$ cat src/rtl/mac_sequencer.sv
// Sequencer for one signed MAC: clear, stream len weight/input pairs from two sync memories, latch and hand off result.
// Build option NEURON_RELU_EN: clamp negative results to zero when latching.
module mac_sequencer #(
  parameter int unsigned DATA_WIDTH = 8,
  parameter int unsigned ACC_WIDTH  = 32,
  parameter int unsigned ADDR_WIDTH = 8
) (
  input  logic                  clk,
  input  logic                  reset_n,
  input  logic                  start,
  input  logic [ADDR_WIDTH-1:0] len,
  input  logic [ADDR_WIDTH-1:0] w_base,
  input  logic [ADDR_WIDTH-1:0] x_base,
  output logic                  busy,
  output logic                  mem_rd_en,
  output logic [ADDR_WIDTH-1:0] w_addr,
  output logic [ADDR_WIDTH-1:0] x_addr,
  input  logic [DATA_WIDTH-1:0] w_rdata,
  input  logic [DATA_WIDTH-1:0] x_rdata,
  output logic                  mac_clear,
  output logic                  mac_enable,
  output logic [DATA_WIDTH-1:0] mac_weight,
  output logic [DATA_WIDTH-1:0] mac_input,
  input  logic [ACC_WIDTH-1:0]  mac_acc,
  output logic                  out_valid,
  input  logic                  out_ready,
  output logic [ACC_WIDTH-1:0]  out_data
);

  typedef enum logic [2:0] {
    S_IDLE,
    S_CLEAR,
    S_FETCH,
    S_DRAIN,
    S_LATCH,
    S_OUTPUT
  } state_t;

  localparam logic [ADDR_WIDTH-1:0] IDX_ONE = 1;

  state_t                r_state;
  state_t                w_state_next;
  logic [ADDR_WIDTH-1:0] r_len;
  logic [ADDR_WIDTH-1:0] r_w_base;
  logic [ADDR_WIDTH-1:0] r_x_base;
  logic [ADDR_WIDTH-1:0] r_idx;
  logic                  r_busy;
  logic                  r_mem_rd_en;
  logic [ADDR_WIDTH-1:0] r_w_addr;
  logic [ADDR_WIDTH-1:0] r_x_addr;
  logic                  r_mac_clear;
  logic                  r_mac_enable;
  logic                  r_out_valid;
  logic [ACC_WIDTH-1:0]  r_out_data;
  logic [ACC_WIDTH-1:0]  w_latch_val;

  always_ff @(posedge clk or negedge reset_n) begin
    if (!reset_n) r_state <= S_IDLE;
    else          r_state <= w_state_next;
  end

  // r_idx counts reads already issued, so FETCH ends once it reaches len.
  always_comb begin
    w_state_next = r_state;
    unique case (r_state)
      S_IDLE:   if (start) w_state_next = S_CLEAR;
      S_CLEAR:  w_state_next = (r_len != '0) ? S_FETCH : S_LATCH;
      S_FETCH:  if (r_idx == r_len) w_state_next = S_DRAIN;
      S_DRAIN:  w_state_next = S_LATCH;
      S_LATCH:  w_state_next = S_OUTPUT;
      S_OUTPUT: if (out_ready) w_state_next = S_IDLE;
      default:  w_state_next = S_IDLE;
    endcase
  end

`ifdef NEURON_RELU_EN
  assign w_latch_val = mac_acc[ACC_WIDTH-1] ? '0 : mac_acc;
`else
  assign w_latch_val = mac_acc;
`endif

  // Outputs are decoded from the next state so they are registered yet aligned with the state they belong to.
  always_ff @(posedge clk or negedge reset_n) begin
    if (!reset_n) begin
      r_len        <= '0;
      r_w_base     <= '0;
      r_x_base     <= '0;
      r_idx        <= '0;
      r_busy       <= 1'b0;
      r_mem_rd_en  <= 1'b0;
      r_w_addr     <= '0;
      r_x_addr     <= '0;
      r_mac_clear  <= 1'b0;
      r_mac_enable <= 1'b0;
      r_out_valid  <= 1'b0;
      r_out_data   <= '0;
    end else begin
      if (r_state == S_IDLE && start) begin
        r_len    <= len;
        r_w_base <= w_base;
        r_x_base <= x_base;
        r_idx    <= '0;
      end
      if (w_state_next == S_FETCH) begin
        r_w_addr <= r_w_base + r_idx;
        r_x_addr <= r_x_base + r_idx;
        r_idx    <= r_idx + IDX_ONE;
      end
      if (r_state == S_LATCH) r_out_data <= w_latch_val;
      r_busy       <= (w_state_next != S_IDLE);
      r_mem_rd_en  <= (w_state_next == S_FETCH);
      r_mac_clear  <= (w_state_next == S_CLEAR);
      r_mac_enable <= r_mem_rd_en;
      r_out_valid  <= (w_state_next == S_OUTPUT);
    end
  end

  assign busy       = r_busy;
  assign mem_rd_en  = r_mem_rd_en;
  assign w_addr     = r_w_addr;
  assign x_addr     = r_x_addr;
  assign mac_clear  = r_mac_clear;
  assign mac_enable = r_mac_enable;
  assign mac_weight = w_rdata;
  assign mac_input  = x_rdata;
  assign out_valid  = r_out_valid;
  assign out_data   = r_out_data;

endmodule

$ cat config.mk
export PLATFORM = ihp-sg13g2
export DESIGN_NAME = mac_sequencer
export DESIGN_NICKNAME = d
export VERILOG_FILES = /design/src/rtl/mac_sequencer.sv
export SDC_FILE = /design/constraint.sdc
export NUM_CORES = 1
export LEC_CHECK = 0
export BUFFER_PORTS_ARGS = -buffer_cell sg13g2_buf_2
export CORE_MARGIN = 17
export CORE_UTILIZATION = 52
export CTS_CLUSTER_DIAMETER = 100
export CTS_CLUSTER_SIZE = 8
export DETAILED_ROUTE_END_ITERATION = 16
export PLACE_DENSITY = 0.88
export SLEW_MARGIN = 20
export SYNTH_ARGS = -nofsm -noshare
export SYNTH_HDL_FRONTEND = slang
export SYNTH_SLANG_ARGS = --single-unit
$ cat constraint.sdc
create_clock -name clk -period 1.6 [get_ports clk]
set_input_delay 0 -clock clk [delete_from_list [all_inputs] [get_ports clk]]
set_output_delay 0 -clock clk [all_outputs]
set_load 0.005 [all_outputs]
Yosys cells after proc, flatten, opt, wreduce, memory -nomap -nowiden:

Index checks and enable logic that the tools add are counted.

* register bits after elaboration: 88

* $add $sub $neg: 3
* equality and inequality tests: 9
* multiplexer cells: 7
* reduce and logical (&&, ||, !) cells: 5

Operator list (count)
* $pmux 3 s6: 1
* $add 8x8->8: 2
* $mux 8: 2
* $mux 3: 4
* $eq 3x2->1 const B: 3
* $eq 3x3->1 const B: 3
* $add 8x1->8 const B: 1
* $eq 8x8->1: 1
* $reduce_bool 8->1: 1
* $eq 3x1->1 const B: 2
* $logic_not 3->1: 1
* $reduce_bool 3->1: 1
* $reduce_bool 2->1: 1
* $logic_and 1x1->1: 1

Logic depth before layout (Yosys ltp):

Gate-level depths: netlist of run 1.

* depth in word-level cells: 5
* gate-level depth with buffers: 11
* gate-level depth less buffers: 9

Worst setup path after synthesis of run 1:

OpenSTA, ideal clock, no wires.

* path type: reg-to-reg
* from: register r_idx[1]
* to: register r_x_addr[7] (netlist: x_addr[7])
* arrival: 1.101 ns
* required time: 1.477 ns
* slack: 0.376 ns
* stages on the path, launching flop included: 9
* buffers on the path: 1
* cell sequence: dfrbpq_1 > buf_8 > nor2_1 > o21ai_1 > a21o_1 > a221oi_1 > nor3_1 > nand4_1 > nand4_1

* word-level cells in the longest chain between the ends: 4
* elaborated cells on any way between the ends: 5
* classes of those cells: 1 x add/sub; 2 x eq/ne; 2 x mux

RTL lines
* start, declared: line 46 `logic [ADDR_WIDTH-1:0] r_idx;`
* start signal, assigned: line 107 `r_idx <= r_idx + IDX_ONE;`
* $eq 8x8->1: line 68 `S_FETCH: if (r_idx == r_len) w_state_next = S_DRAIN;`
* $mux 3: line 68
* $pmux 3 s6: line 65 `unique case (r_state)`
* $eq 3x2->1: line 104 `if (w_state_next == S_FETCH) begin`
* end signal, assigned: line 106 `r_x_addr <= r_x_base + r_idx;`
* end, declared: line 50 `logic [ADDR_WIDTH-1:0] r_x_addr;`

Several ways; a longest one is shown, not always the timed one.
A chain may end at the register's enable or synchronous reset.

Final worst setup path of run 1:

* from: register r_state[0]
* to: register r_x_addr[7] (netlist: x_addr[7])

* word-level cells in the longest chain between the ends: 3
* elaborated cells on any way between the ends: 11
* classes of those cells: 6 x eq/ne; 4 x mux; 1 x reduce/logical

RTL lines
* start, declared: line 41 `state_t r_state;`
* start signal, assigned: line 59 `else r_state <= w_state_next;`
* $eq 3x3->1 (tied with other cells): line 65
* $pmux 3 s6 *: line 65
* $eq 3x2->1 *: line 104

Every way passes the cells marked *; elsewhere a longest branch is shown, timed or not.

==> results of run 1 <==
sequential cells by signal, summed over array words and instances (netlist names):
name        flops
r_state         3
r_idx           8
r_w_base        8
mem_rd_en       1
x_addr          8
mac_enable      1
r_len           8
busy            1
r_x_base        8
out_valid       1
out_data       32
w_addr          8
mac_clear       1
area by class of cell:
class	count	share of cell area, %
multi-input combinational	235	29.1
timing repair buffer	218	23.2
clock inverter	8	0.434
clock buffer	17	3.91
sequential	88	43.0
inverter	5	0.326
per-layer routing:
layer,global-route usage (%),up-vias
Metal4,0.170,0
Metal5,0,-
Metal2,25.8,1604
Metal1,-,1732
Metal3,13.0,76
critical path, delay by kind of cell, from the launching register on:
family | cells | cell delay [ns]
compound gates | 1 | 0.11
buf+inv | 3 | 0.32
flops | 1 | 0.24
simple gates | 5 | 0.67
report_power, final:
group | internal [mW] | switching (mW) | total (mW)
logic | 1.46 | 1.19 | 2.66
registers | 4.38 | 0.489 | 4.87
clock network | 0.769 | 0.553 | 1.32
logic make-up after synthesis:
| group | synth area share (%) |
|---|---|
| AO/OA/AOI/OAI | 5.62 |
| XOR/XNOR | 7.21 |
| buffers and inverters | 5.62 |
| flip-flops | 56.4 |
| multiplexers | 13.5 |
| AND/OR/NAND/NOR | 11.6 |
placed cells by master (no fill, tap or decap), drive strengths merged, types with 5 or more instances in the layout:
cell,n
buf,177
dfrbpq,88
dlygate4sd3,58
mux2,57
xnor2,32
o21ai,24
nand2,23
nor2,14
nand4,13
inv,13
a21oi,12
or2,9
nand3,9
or3,8
and2,7
xor2,6
a21o,5
worst max path at each step:
stage	startpoint	end	cells after the start
6_report	r_state[0]	x_addr[7]	9
5_1_grt	r_len[6]	w_addr[1]	9
4_1_cts	r_state[0]	x_addr[7]	9
3_5_place_dp	r_state[0]	x_addr[7]	9
3_3_place_gp	r_state[0]	w_addr[2]	10
2_1_floorplan	r_idx[1]	x_addr[7]	8
what timing repair did:
item / CTS / global route
hold endpoints to repair: 62 / 0
hold buffers: 58 / 0
gates resized for setup: 0 / 5
setup endpoints to repair: 0 / 13
==> impl_summary.log, run 1 <==
INFO  metric run_status = finished with violations
INFO  metric failing_checks = fanout limit
INFO  metric cp-start-kind = register
INFO  metric grt_antenna_before_repair = 0
INFO  metric clock_sink_count = 88
INFO  metric worstSkewPairLatency = 0.33 ns
INFO  metric grt-ovfl-total = 0
INFO  metric starting_utilization_of_the_core_area = 53.9%
INFO  metric gpl.final_weighted_congestion = 0.504
INFO  metric synthCells = 364
INFO  metric num_vias = 3412
INFO  metric finish.instance_area = 0.0100 sq mm
INFO  metric synthToLayoutAreaGrowth = 31.1%
INFO  metric wirelength = 16.5 mm
INFO  metric worst-r2r-cell-count = 9
INFO  metric ir_drop = 11.8 mV
INFO  metric drt-pass1-iter-count = 4
INFO  metric maxSlewHeadroom = 90.4%
INFO  metric ant_nets = 0
INFO  metric wl_per_cell = 28.9 um
INFO  metric hold-worst-slack = 0.00000418 ns
INFO  metric critical_path.endpoint_type = register
INFO  metric yosysUniqueCellTypes = 32
INFO  metric min-delay-start = w_rdata[0]
INFO  metric final_antenna_diode_count = 0
INFO  metric grt_first_pass_wirelength = 25.3 mm
INFO  metric postSynth.topFlopCell = sg13g2_dfrbpq_1
INFO  metric whs_path_depth = 0
INFO  metric metal3_wire_len = 6.66 mm
INFO  metric regArea = 0.00431 sq mm
INFO  metric floorplan.die.width = 155 um
INFO  metric fin_crit_sh = 93.5%
INFO  metric max_fanout_violation_count = 1
INFO  metric layout.nets = 641
INFO  metric ctsHtreeMaxLevel = 4
INFO  metric post_route_cells_drive_above_1_share = 25.0%
INFO  metric worst_setup_hold_path_clk_slew = 0.04 ns
INFO  metric clock_skews = 0.00186 ns
INFO  metric global_route.usage.total = 9.36%
INFO  metric placed_area = 0.00862 sq mm
INFO  metric reg2reg_setup_slack = 0.10 ns
INFO  metric setup_total_neg_slack = 0 ns
INFO  metric pre_cts_ws = 0.0997 ns
INFO  metric synthesis.nets = 440
INFO  metric root_buffer = sg13g2_buf_4
INFO  metric timing_worst_setup_path_type = register to register
INFO  metric maximum_buffer_depth_of_the_clock_tree = 2
INFO  metric worst-endpoint-required = 1.79 ns
INFO  metric largest_net_degree_at_the_start_of_global_routing = 17
INFO  metric placementRows = 31
INFO  metric pwr_density_cell = 883 mW/mm^2
INFO  metric core_area = 0.0142 sq mm
INFO  metric multi_input_comb_area = 0.00292 sq mm
INFO  metric crit_chain = nor2_1, nand3b_1, inv_1, or2_1, or4_1, buf_2, buf_1, a21oi_1, nand4_1
INFO  metric cp_slowest_stage_delay = 0.25 ns
INFO  metric remaining_drc_errors = 0
INFO  metric chipHeight = 155 um
INFO  metric hold_violations = 0
INFO  metric postSynthRegisterBits = 88
INFO  metric drt_iter0_markers = 182
INFO  metric post_synth.cell_area_avg = 21.0 sq um
INFO  metric finish.cell_count_without_fillers = 571
INFO  metric worst_slew_pin_slew = 0.240 ns
INFO  metric viasPerCell = 5.98
INFO  metric post_cts_setup_driven_buffer_insertion_count = 0
INFO  metric worst_path_max_delay_cell = sg13g2_or4_1
INFO  metric design.die.area = 0.0241 sq mm
INFO  metric total_leakage_power = 348 nW
INFO  metric post-route-util = 70.7%
INFO  metric synthesis.area = 0.00765 sq mm
INFO  metric cts-buffers-inserted = 17
INFO  metric amount_of_wire_on_metal4_after_detailed_routing = 342 um
INFO  metric io_pins = 145
INFO  metric synth.largest_area_cell = sg13g2_dfrbpq_1
INFO  metric timing.fmax = 0.668 GHz
INFO  metric max_cap_violations = 0
INFO  metric metal2Wirelength = 9.49 mm
INFO  metric regToRegEndpoint = x_addr[7]
INFO  metric timing.final.setup_violations = 0
INFO  metric regToRegStartpoint = r_state[0]
INFO  metric fin_total_pwr = 8.85 mW
INFO  metric worst_hold_path.endpoint = mac_weight[0]
INFO  metric yosys.cell_count.top_type = sg13g2_dfrbpq_1
INFO  metric timing.critical_path.fanout_max = 8
INFO  metric yosysSeqAreaShare = 56.4%
INFO  metric postLayoutSetupSlackWorst = 0.104 ns
INFO  metric synth.top_cells.by_area = sg13g2_dfrbpq_1 56%, sg13g2_mux2_1 14%, sg13g2_xnor2_1 6.1%
INFO  metric synth.top_cells.by_count = 88 x sg13g2_dfrbpq_1, 57 x sg13g2_mux2_1, 32 x sg13g2_xnor2_1, 24 x sg13g2_buf_1, 24 x sg13g2_o21ai_1
INFO  metric grt_pass1_vias = 3539
INFO  metric yosysTopAreaCellShare = 56.4%
INFO  metric min-delay-path-class = primary input to primary output
INFO  metric rsz0062_at_grt = yes
INFO  metric final.fill_count = 592
INFO  metric final_max_slew_viol_count = 0
INFO  metric min_period = 1.50 ns
INFO  metric synthesis.yosys.warnings = 1
INFO  metric tritoncts_clock_tree = built
INFO  metric port_buffers = 112
INFO  metric highest_layer = Metal4
INFO  metric floorplan.tapcells = 0
INFO  metric dp_hpwl = 11.6 mm
INFO  metric timing.critical_path.arrival = 1.69 ns
INFO  metric placedCellCount = 488
(Power assumes the default switching activity.)
==> run 2, diff against run 1 <==
--- a/config.mk
+++ b/config.mk
@@ -5,13 +5,14 @@
 export SDC_FILE = /design/constraint.sdc
 export NUM_CORES = 1
 export LEC_CHECK = 0
+export ABC_AREA = 1
 export BUFFER_PORTS_ARGS = -buffer_cell sg13g2_buf_2
 export CORE_MARGIN = 17
-export CORE_UTILIZATION = 52
+export CORE_UTILIZATION = 30
 export CTS_CLUSTER_DIAMETER = 100
 export CTS_CLUSTER_SIZE = 8
 export DETAILED_ROUTE_END_ITERATION = 16
-export PLACE_DENSITY = 0.88
+export PLACE_DENSITY = 0.58
 export SLEW_MARGIN = 20
 export SYNTH_ARGS = -nofsm -noshare
 export SYNTH_HDL_FRONTEND = slang
==> impl_summary.log, run 2 <==
INFO  metric run_status = finished with violations
INFO  metric failing_checks = fanout limit
INFO  metric yosysTopAreaCellShare = 58.1% (+1.7 points)
INFO  metric maximum_buffer_depth_of_the_clock_tree = 2 (unchanged)
INFO  metric post-route-util = 41.6% (-29 points)
INFO  metric min_period = 1.37 ns (-0.126 ns)
INFO  metric yosysSeqAreaShare = 58.1% (+1.7 points)
INFO  metric largest_reg_flops = 32 (unchanged)
INFO  metric synth.top_cells.by_count = 88 x sg13g2_dfrbpq_1, 55 x sg13g2_mux2_1, 41 x sg13g2_nand2_1, 25 x sg13g2_nand2_2, 22 x sg13g2_o21ai_1
INFO  metric drt_iter0_markers = 92 (-49%)
INFO  metric largest_net_degree_at_the_start_of_global_routing = 17 (unchanged)
INFO  metric wirelength = 15.5 mm (-6.1%)
INFO  metric final_max_slew_viol_count = 0 (unchanged)
INFO  metric metal3_wire_len = 7.33 mm (+10%)
INFO  metric mostFrequentLayoutCells = 118 x sg13g2_buf_2, 88 x sg13g2_dfrbpq_1, 59 x sg13g2_dlygate4sd3_1, 55 x sg13g2_mux2_1, 41 x sg13g2_nand2_1
INFO  metric chipHeight = 191 um (+23%)
INFO  metric viasPerCell = 5.41 (-9.5%)
INFO  metric rsz0062_at_grt = no
INFO  metric worstSkewPairLatency = 0.30 ns (-0.03 ns)
INFO  metric gpl.final_weighted_congestion = 0.482 (-4.3%)
INFO  metric dp_hpwl = 11.4 mm (-1.8%)
INFO  metric io_pins = 145 (unchanged)
INFO  metric grt_pass1_vias = 3320 (-6.2%)
INFO  metric timing.critical_path.arrival = 1.54 ns (-0.15 ns)
INFO  metric clock_sink_count = 88 (unchanged)
INFO  metric clock_skews = 0.00443 ns (+0.00257 ns)
INFO  metric worst-endpoint-required = 1.77 ns (-0.02 ns)
INFO  metric remaining_drc_errors = 0 (unchanged)
INFO  metric post_route_cells_drive_above_1_share = 29.6% (+4.6 points)
INFO  metric floorplan.die.width = 191 um (+23%)
INFO  metric cts-buffers-inserted = 17 (unchanged)
INFO  metric final_common_cell = sg13g2_buf_2
INFO  metric synthesis.nets = 438 (-0.45%)
INFO  metric amount_of_wire_on_metal4_after_detailed_routing = 361 um (+5.6%)
INFO  metric critical_path.endpoint_type = register
INFO  metric max_cap_violations = 0 (unchanged)
INFO  metric setup_total_neg_slack = 0 ns (unchanged)
INFO  metric final_antenna_diode_count = 0 (unchanged)
INFO  metric finish.instance_area = 0.0101 sq mm (+0.90%)
INFO  metric layout.nets = 630 (-1.7%)
INFO  metric grt_antenna_before_repair = 0 (unchanged)
INFO  metric drt-pass1-iter-count = 4 (unchanged)
INFO  metric ctsHtreeMaxLevel = 4 (unchanged)
INFO  metric synthesis.yosys.warnings = 1 (unchanged)
INFO  metric fin_crit_sh = 85.7% (-7.9 points)
INFO  metric synthToLayoutAreaGrowth = 36.4%
INFO  metric placementRows = 41 (+32%)
INFO  metric timing.final.setup_violations = 0 (unchanged)
INFO  metric num_vias = 3029 (-11%)
INFO  metric synth.largest_area_cell = sg13g2_dfrbpq_1
INFO  metric postSynth.topFlopCell = sg13g2_dfrbpq_1
INFO  metric ir_drop = 9.93 mV (-16%)
INFO  metric core_area = 0.0243 sq mm (+72%)
INFO  metric post_synth.cell_area_avg = 20.5 sq um (-2.5%)
INFO  metric postSynthRegisterBits = 88 (unchanged)
INFO  metric pwr_density_cell = 977 mW/mm^2 (+11%)
INFO  metric design.die.area = 0.0366 sq mm (+52%)
INFO  metric tritoncts_clock_tree = built
INFO  metric cp-start-kind = register
INFO  metric ant_nets = 0 (unchanged)
INFO  metric min-delay-path-class = primary input to primary output
INFO  metric grt_first_pass_wirelength = 23.3 mm (-7.8%)
INFO  metric synthCells = 362 (-0.55%)
INFO  metric synth.top_cells.by_area = sg13g2_dfrbpq_1 58%, sg13g2_mux2_1 13%, sg13g2_nand2_1 4.0%
INFO  metric worst_setup_hold_path_clk_slew = 0.03 ns (about the same)
INFO  metric port_buffers = 112 (unchanged)
INFO  metric floorplan.tapcells = 0 (unchanged)
INFO  metric final.fill_count = 1412 (+140%)
INFO  metric timing_worst_setup_path_type = register to register
INFO  metric timing.fmax = 0.730 GHz (+9.2%)
INFO  metric yosysUniqueCellTypes = 27 (-16%)
INFO  metric yosys.cell_count.top_type = sg13g2_dfrbpq_1
INFO  metric starting_utilization_of_the_core_area = 30.5% (-23 points)
INFO  metric hold_violations = 0 (unchanged)
INFO  metric placed_area = 0.00836 sq mm (-3.1%)
INFO  metric timing.critical_path.fanout_max = 7 (-1)
INFO  metric highest_layer = Metal4
INFO  metric root_buffer = sg13g2_buf_8
INFO  metric metal2Wirelength = 7.79 mm (-18%)
INFO  metric multi_input_comb_area = 0.00267 sq mm (-8.6%)
INFO  metric maxSlewHeadroom = 89.5% (-0.98 points)
INFO  metric wl_per_cell = 27.7 um (-4.2%)
INFO  metric max_fanout_violation_count = 1 (unchanged)
INFO  metric total_leakage_power = 982 nW (+180%)
INFO  metric global_route.usage.total = 5.79% (-3.6 points)
INFO  metric worst_slew_pin_slew = 0.264 ns (+0.0246 ns)
INFO  metric regArea = 0.00431 sq mm (unchanged)
INFO  metric grt-ovfl-total = 0 (unchanged)
INFO  metric synthesis.area = 0.00742 sq mm (-3.0%)
-- run 2: through the flow --
| step | setup slack [ns] | power [mW] | hold slack, ns | cells |
|---|---|---|---|---|
| 3_5_place_dp | 0.176 | 7.64 | 0.0000202 | 476 |
| 2_1_floorplan | 0.438 | 6.69 | 0.0535 | 362 |
| 4_1_cts | 0.157 | 9.97 | 0.0000202 | 560 |
| 3_3_place_gp | 0.239 | 7.58 | 0.0000202 | 476 |
| 6_report | 0.229 | 9.88 | 0.00000418 | 560 |
| 5_1_grt | 0.0317 | 10.4 | 0.0000433 | 560 |
-- run 2: worst paths after layout --
path	cells past startpoint	start	slack, ns	end
hold / removal	0	w_rdata[0]	0.000004	mac_weight[0]
hold reg to reg	0	mem_rd_en	0.22	mac_enable
min in group asynchronous	2	reset_n	0.31	mac_enable
max in group asynchronous	4	reset_n	0.75	r_x_base[6]
setup reg to reg	13	r_idx[0]	0.23	r_idx[7]
setup / recovery	13	r_idx[0]	0.23	r_idx[7]
-- run 2: critical path: stages, from the launching register on --
cell and delay (ns):
sg13g2_dfrbpq_1 0.28, sg13g2_buf_1 0.15, sg13g2_nand2_2 0.08, sg13g2_nor2_1 0.06
sg13g2_inv_1 0.06, sg13g2_nor2_1 0.06, sg13g2_inv_1 0.06, sg13g2_nor2_1 0.07
sg13g2_inv_1 0.07, sg13g2_nor2_2 0.07, sg13g2_inv_1 0.06, sg13g2_nor2_2 0.06
sg13g2_a21o_1 0.13, sg13g2_o21ai_1 0.06
-- run 2: final cells by class --
type	count	share of cell area, %
inverter	22	1.35
sequential	88	42.6
multi-input combinational	224	26.4
clock inverter	8	0.430
timing repair buffer	201	21.8
clock buffer	17	7.41
-- run 2: cells by family (layout without fill, tap and decap cells) --
family	Yosys count	after routing	synth area share (%)
AOI/OAI and AO/OA	29	29	3.60
xor gates and xnor gates	32	32	6.26
buffers and inverters	50	248	5.90
DFF	88	88	58.1
muxes	55	55	13.5
and+or+nand+nor	108	108	12.7
-- run 2: layer usage --
layer	vias up	GRT usage (%)
Metal1	1638	-
Metal5	-	0
Metal2	1342	13.3
Metal4	0	0.316
Metal3	49	9.86
-- run 2: repair_timing --
| action | CTS | global route |
|---|---|---|
| setup endpoints to repair | 0 | 8 |
| endpoints found under the hold margin | 60 | 0 |
| setup buffers | 0 | 0 |
| hold buffers | 59 | 0 |
| gates resized for setup | 0 | 3 |
-- run 2: power by group --
group          total, mW  internal [mW]  switching (mW)
Clock               2.19           1.51           0.676
Combinational       2.78           1.51            1.27
Sequential          4.91           4.44           0.469
Total               9.88           7.47            2.41
==> run 3, diff against run 2 <==
--- a/config.mk
+++ b/config.mk
@@ -5,14 +5,13 @@
 export SDC_FILE = /design/constraint.sdc
 export NUM_CORES = 1
 export LEC_CHECK = 0
-export ABC_AREA = 1
 export BUFFER_PORTS_ARGS = -buffer_cell sg13g2_buf_2
 export CORE_MARGIN = 17
 export CORE_UTILIZATION = 30
 export CTS_CLUSTER_DIAMETER = 100
 export CTS_CLUSTER_SIZE = 8
 export DETAILED_ROUTE_END_ITERATION = 16
-export PLACE_DENSITY = 0.58
+export PLACE_DENSITY = 0.57
 export SLEW_MARGIN = 20
 export SYNTH_ARGS = -nofsm -noshare
 export SYNTH_HDL_FRONTEND = slang
==> impl_summary.log, run 3 (synthesis results as in run 1) <==
INFO  metric cts-buffers-inserted = 17 (unchanged)
INFO  metric total_leakage_power = 990 nW (+0.75%)
INFO  metric placementRows = 41 (unchanged)
INFO  metric min-delay-path-class = primary input to primary output
INFO  metric clock_skews = 0.00930 ns (+0.00487 ns)
INFO  metric timing_worst_setup_path_type = register to register
INFO  metric pwr_density_cell = 930 mW/mm^2 (-4.8%)
INFO  metric metal3_wire_len = 7.36 mm (+0.38%)
INFO  metric worst_setup_hold_path_clk_slew = 0.03 ns (about the same)
INFO  metric grt_antenna_before_repair = 0 (unchanged)
INFO  metric worst_slew_pin_slew = 0.306 ns (+0.0414 ns)
INFO  metric io_pins = 145 (unchanged)
INFO  metric num_vias = 3192 (+5.4%)
INFO  metric final_antenna_diode_count = 0 (unchanged)
INFO  metric synthToLayoutAreaGrowth = 35.2%
INFO  metric final_common_cell = sg13g2_buf_2
INFO  metric post_route_cells_drive_above_1_share = 24.3% (-5.3 points)
INFO  metric grt_first_pass_wirelength = 23.9 mm (+2.8%)
INFO  metric floorplan.tapcells = 0 (unchanged)
INFO  metric critPathLaunch = r_state[0]
INFO  metric worst-r2r-cell-count = 9 (-4)
INFO  metric dp_hpwl = 11.6 mm (+2.2%)
INFO  metric gpl.final_weighted_congestion = 0.469 (-2.7%)
INFO  metric maximum_buffer_depth_of_the_clock_tree = 2 (unchanged)
INFO  metric timing.fmax = 0.698 GHz (-4.4%)
INFO  metric timing.final.setup_violations = 0 (unchanged)
INFO  metric mostFrequentLayoutCells = 117 x sg13g2_buf_2, 88 x sg13g2_dfrbpq_1, 58 x sg13g2_dlygate4sd3_1, 57 x sg13g2_mux2_1, 39 x sg13g2_buf_1
INFO  metric wirelength = 15.7 mm (+1.6%)
INFO  metric largest_reg_flops = 32 (unchanged)
INFO  metric root_buffer = sg13g2_buf_8
INFO  metric regArea = 0.00431 sq mm (unchanged)
INFO  metric final_max_slew_viol_count = 0 (unchanged)
INFO  metric floorplan.die.width = 194 um (+1.3%)
INFO  metric starting_utilization_of_the_core_area = 31.0% (+0.47 points)
INFO  metric placed_area = 0.00859 sq mm (+2.8%)
INFO  metric remaining_drc_errors = 0 (unchanged)
INFO  metric final.fill_count = 1429 (+1.2%)
INFO  metric metal2Wirelength = 8.17 mm (+4.8%)
INFO  metric setup_total_neg_slack = 0 ns (unchanged)
INFO  metric setup.worst_path.end = w_addr[7]
INFO  metric clock_sink_count = 88 (unchanged)
INFO  metric failing_checks = fanout limit
INFO  metric worst-endpoint-required = 1.78 ns (about the same)
INFO  metric hold_violations = 0 (unchanged)
INFO  metric global_route.usage.total = 5.74% (-0.051 points)
INFO  metric grt_pass1_vias = 3486 (+5.0%)
INFO  metric core_area = 0.0247 sq mm (+1.5%)
INFO  metric ctsHtreeMaxLevel = 4 (unchanged)
INFO  metric grt-ovfl-total = 0 (unchanged)
INFO  metric max_cap_violations = 0 (unchanged)
INFO  metric drt_iter0_markers = 143 (+55%)
INFO  metric port_buffers = 112 (unchanged)
INFO  metric rsz0062_at_grt = no
INFO  metric reg2reg_setup_slack = 0.17 ns (-0.06 ns)
INFO  metric post-route-util = 41.9% (+0.28 points)
INFO  metric fin_crit_sh = 89.6% (+3.9 points)
INFO  metric critical_path.endpoint_type = register
INFO  metric drt-pass1-iter-count = 6 (+2)
INFO  metric min_period = 1.43 ns (+0.0624 ns)
INFO  metric regToRegStartpoint = r_state[0]
INFO  metric timing.critical_path.arrival = 1.61 ns (+0.07 ns)
INFO  metric maxSlewHeadroom = 87.8% (-1.7 points)
INFO  metric largest_net_degree_at_the_start_of_global_routing = 17 (unchanged)
INFO  metric whs_path_depth = 0 (unchanged)
INFO  metric wl_per_cell = 27.7 um (+0.30%)
INFO  metric amount_of_wire_on_metal4_after_detailed_routing = 200 um (-45%)
INFO  metric tritoncts_clock_tree = built
INFO  metric regToRegEndpoint = w_addr[7]
INFO  metric cp-start-kind = register
INFO  metric layout.nets = 637 (+1.1%)
INFO  metric chipHeight = 194 um (+1.3%)
INFO  metric ir_drop = 6.94 mV (-30%)
INFO  metric run_status = finished with violations
INFO  metric worstSkewPairLatency = 0.30 ns (about the same)
INFO  metric viasPerCell = 5.63 (+4.1%)
INFO  metric multi_input_comb_area = 0.00291 sq mm (+9.1%)
INFO  metric ant_nets = 0 (unchanged)
INFO  metric timing.critical_path.fanout_max = 8 (+1)
INFO  metric max_fanout_violation_count = 1 (unchanged)
INFO  metric finish.instance_area = 0.0103 sq mm (+2.2%)
INFO  metric design.die.area = 0.0375 sq mm (+2.5%)
run 3: cell count changes in the layout (fill, tap and decap cells not counted), moves of 8 or more:
cell / previous run / this run
sg13g2_nand2_2: 25 / 0
sg13g2_nand2_1: 41 / 23
sg13g2_buf_1: 24 / 39
sg13g2_inv_1: 27 / 12
sg13g2_xnor2_1: 17 / 32
sg13g2_nand4_1: 1 / 13
sg13g2_or2_1: 0 / 9
sg13g2_xor2_1: 15 / 6
sg13g2_or3_1: 0 / 8
run 3: routing by layer:
layer,vias to the layer above,share of wire [%],GRT usage [%]
Metal3,33,47,9.41
Metal5,-,0,0
Metal4,0,1.3,0.0356
Metal2,1437,52,14.0
Metal1,1722,-,-
run 3: worst min-delay path by stage:
stage / to / startpoint / slack [ns]
after detailed placement: mac_input[4] / x_rdata[4] / 0.00002
final: mac_input[6] / x_rdata[6] / 0.000004
after CTS: mac_input[4] / x_rdata[4] / 0.00002
after global routing: mac_weight[2] / w_rdata[2] / 0.00004
after global placement: mac_input[4] / x_rdata[4] / 0.00002
after floorplan: mac_input[0] / x_rdata[0] / 0.05
run 3: cell type report:
cell class	instances	area share, %
clock buffer	17	7.25
clock inverter	8	0.421
inverter	5	0.316
multi-input combinational	235	28.2
sequential	88	41.7
timing repair buffer	214	22.2
run 3: timing repair:
action	CTS	global route
resized for setup	0	1
hold buffers	58	0
endpoints found under the setup margin	0	2
setup buffers	0	0
hold endpoints to repair	61	0
run 3: report_power, final:
group          internal, mW  total [mW]  switching, mW
Sequential             4.39        4.87          0.476
Combinational          1.45        2.55           1.10
Clock                  1.51        2.19          0.683
Total                  7.35        9.61           2.26
run 3: worst max-delay path, stage by stage, from the launching register on:
cell and delay, ns:
sg13g2_dfrbpq_1 0.22, sg13g2_nor2_1 0.08, sg13g2_nand3b_1 0.06, sg13g2_inv_1 0.08, sg13g2_or2_1 0.13, sg13g2_or4_1 0.29, sg13g2_buf_2 0.15, sg13g2_or3_1 0.15
sg13g2_a21o_1 0.12, sg13g2_nand4_1 0.03
run 3: stage by stage:
stage	hold slack, ns	setup slack (ns)	std cells	power, mW
2_1_floorplan	0.0535	0.376	364	6.50
3_3_place_gp	0.0000202	0.173	484	7.31
3_5_place_dp	0.0000202	0.138	484	7.37
4_1_cts	0.0000202	0.127	567	9.71
5_1_grt	0.0000358	0.0358	567	10.1
6_report	0.00000417	0.167	567	9.61
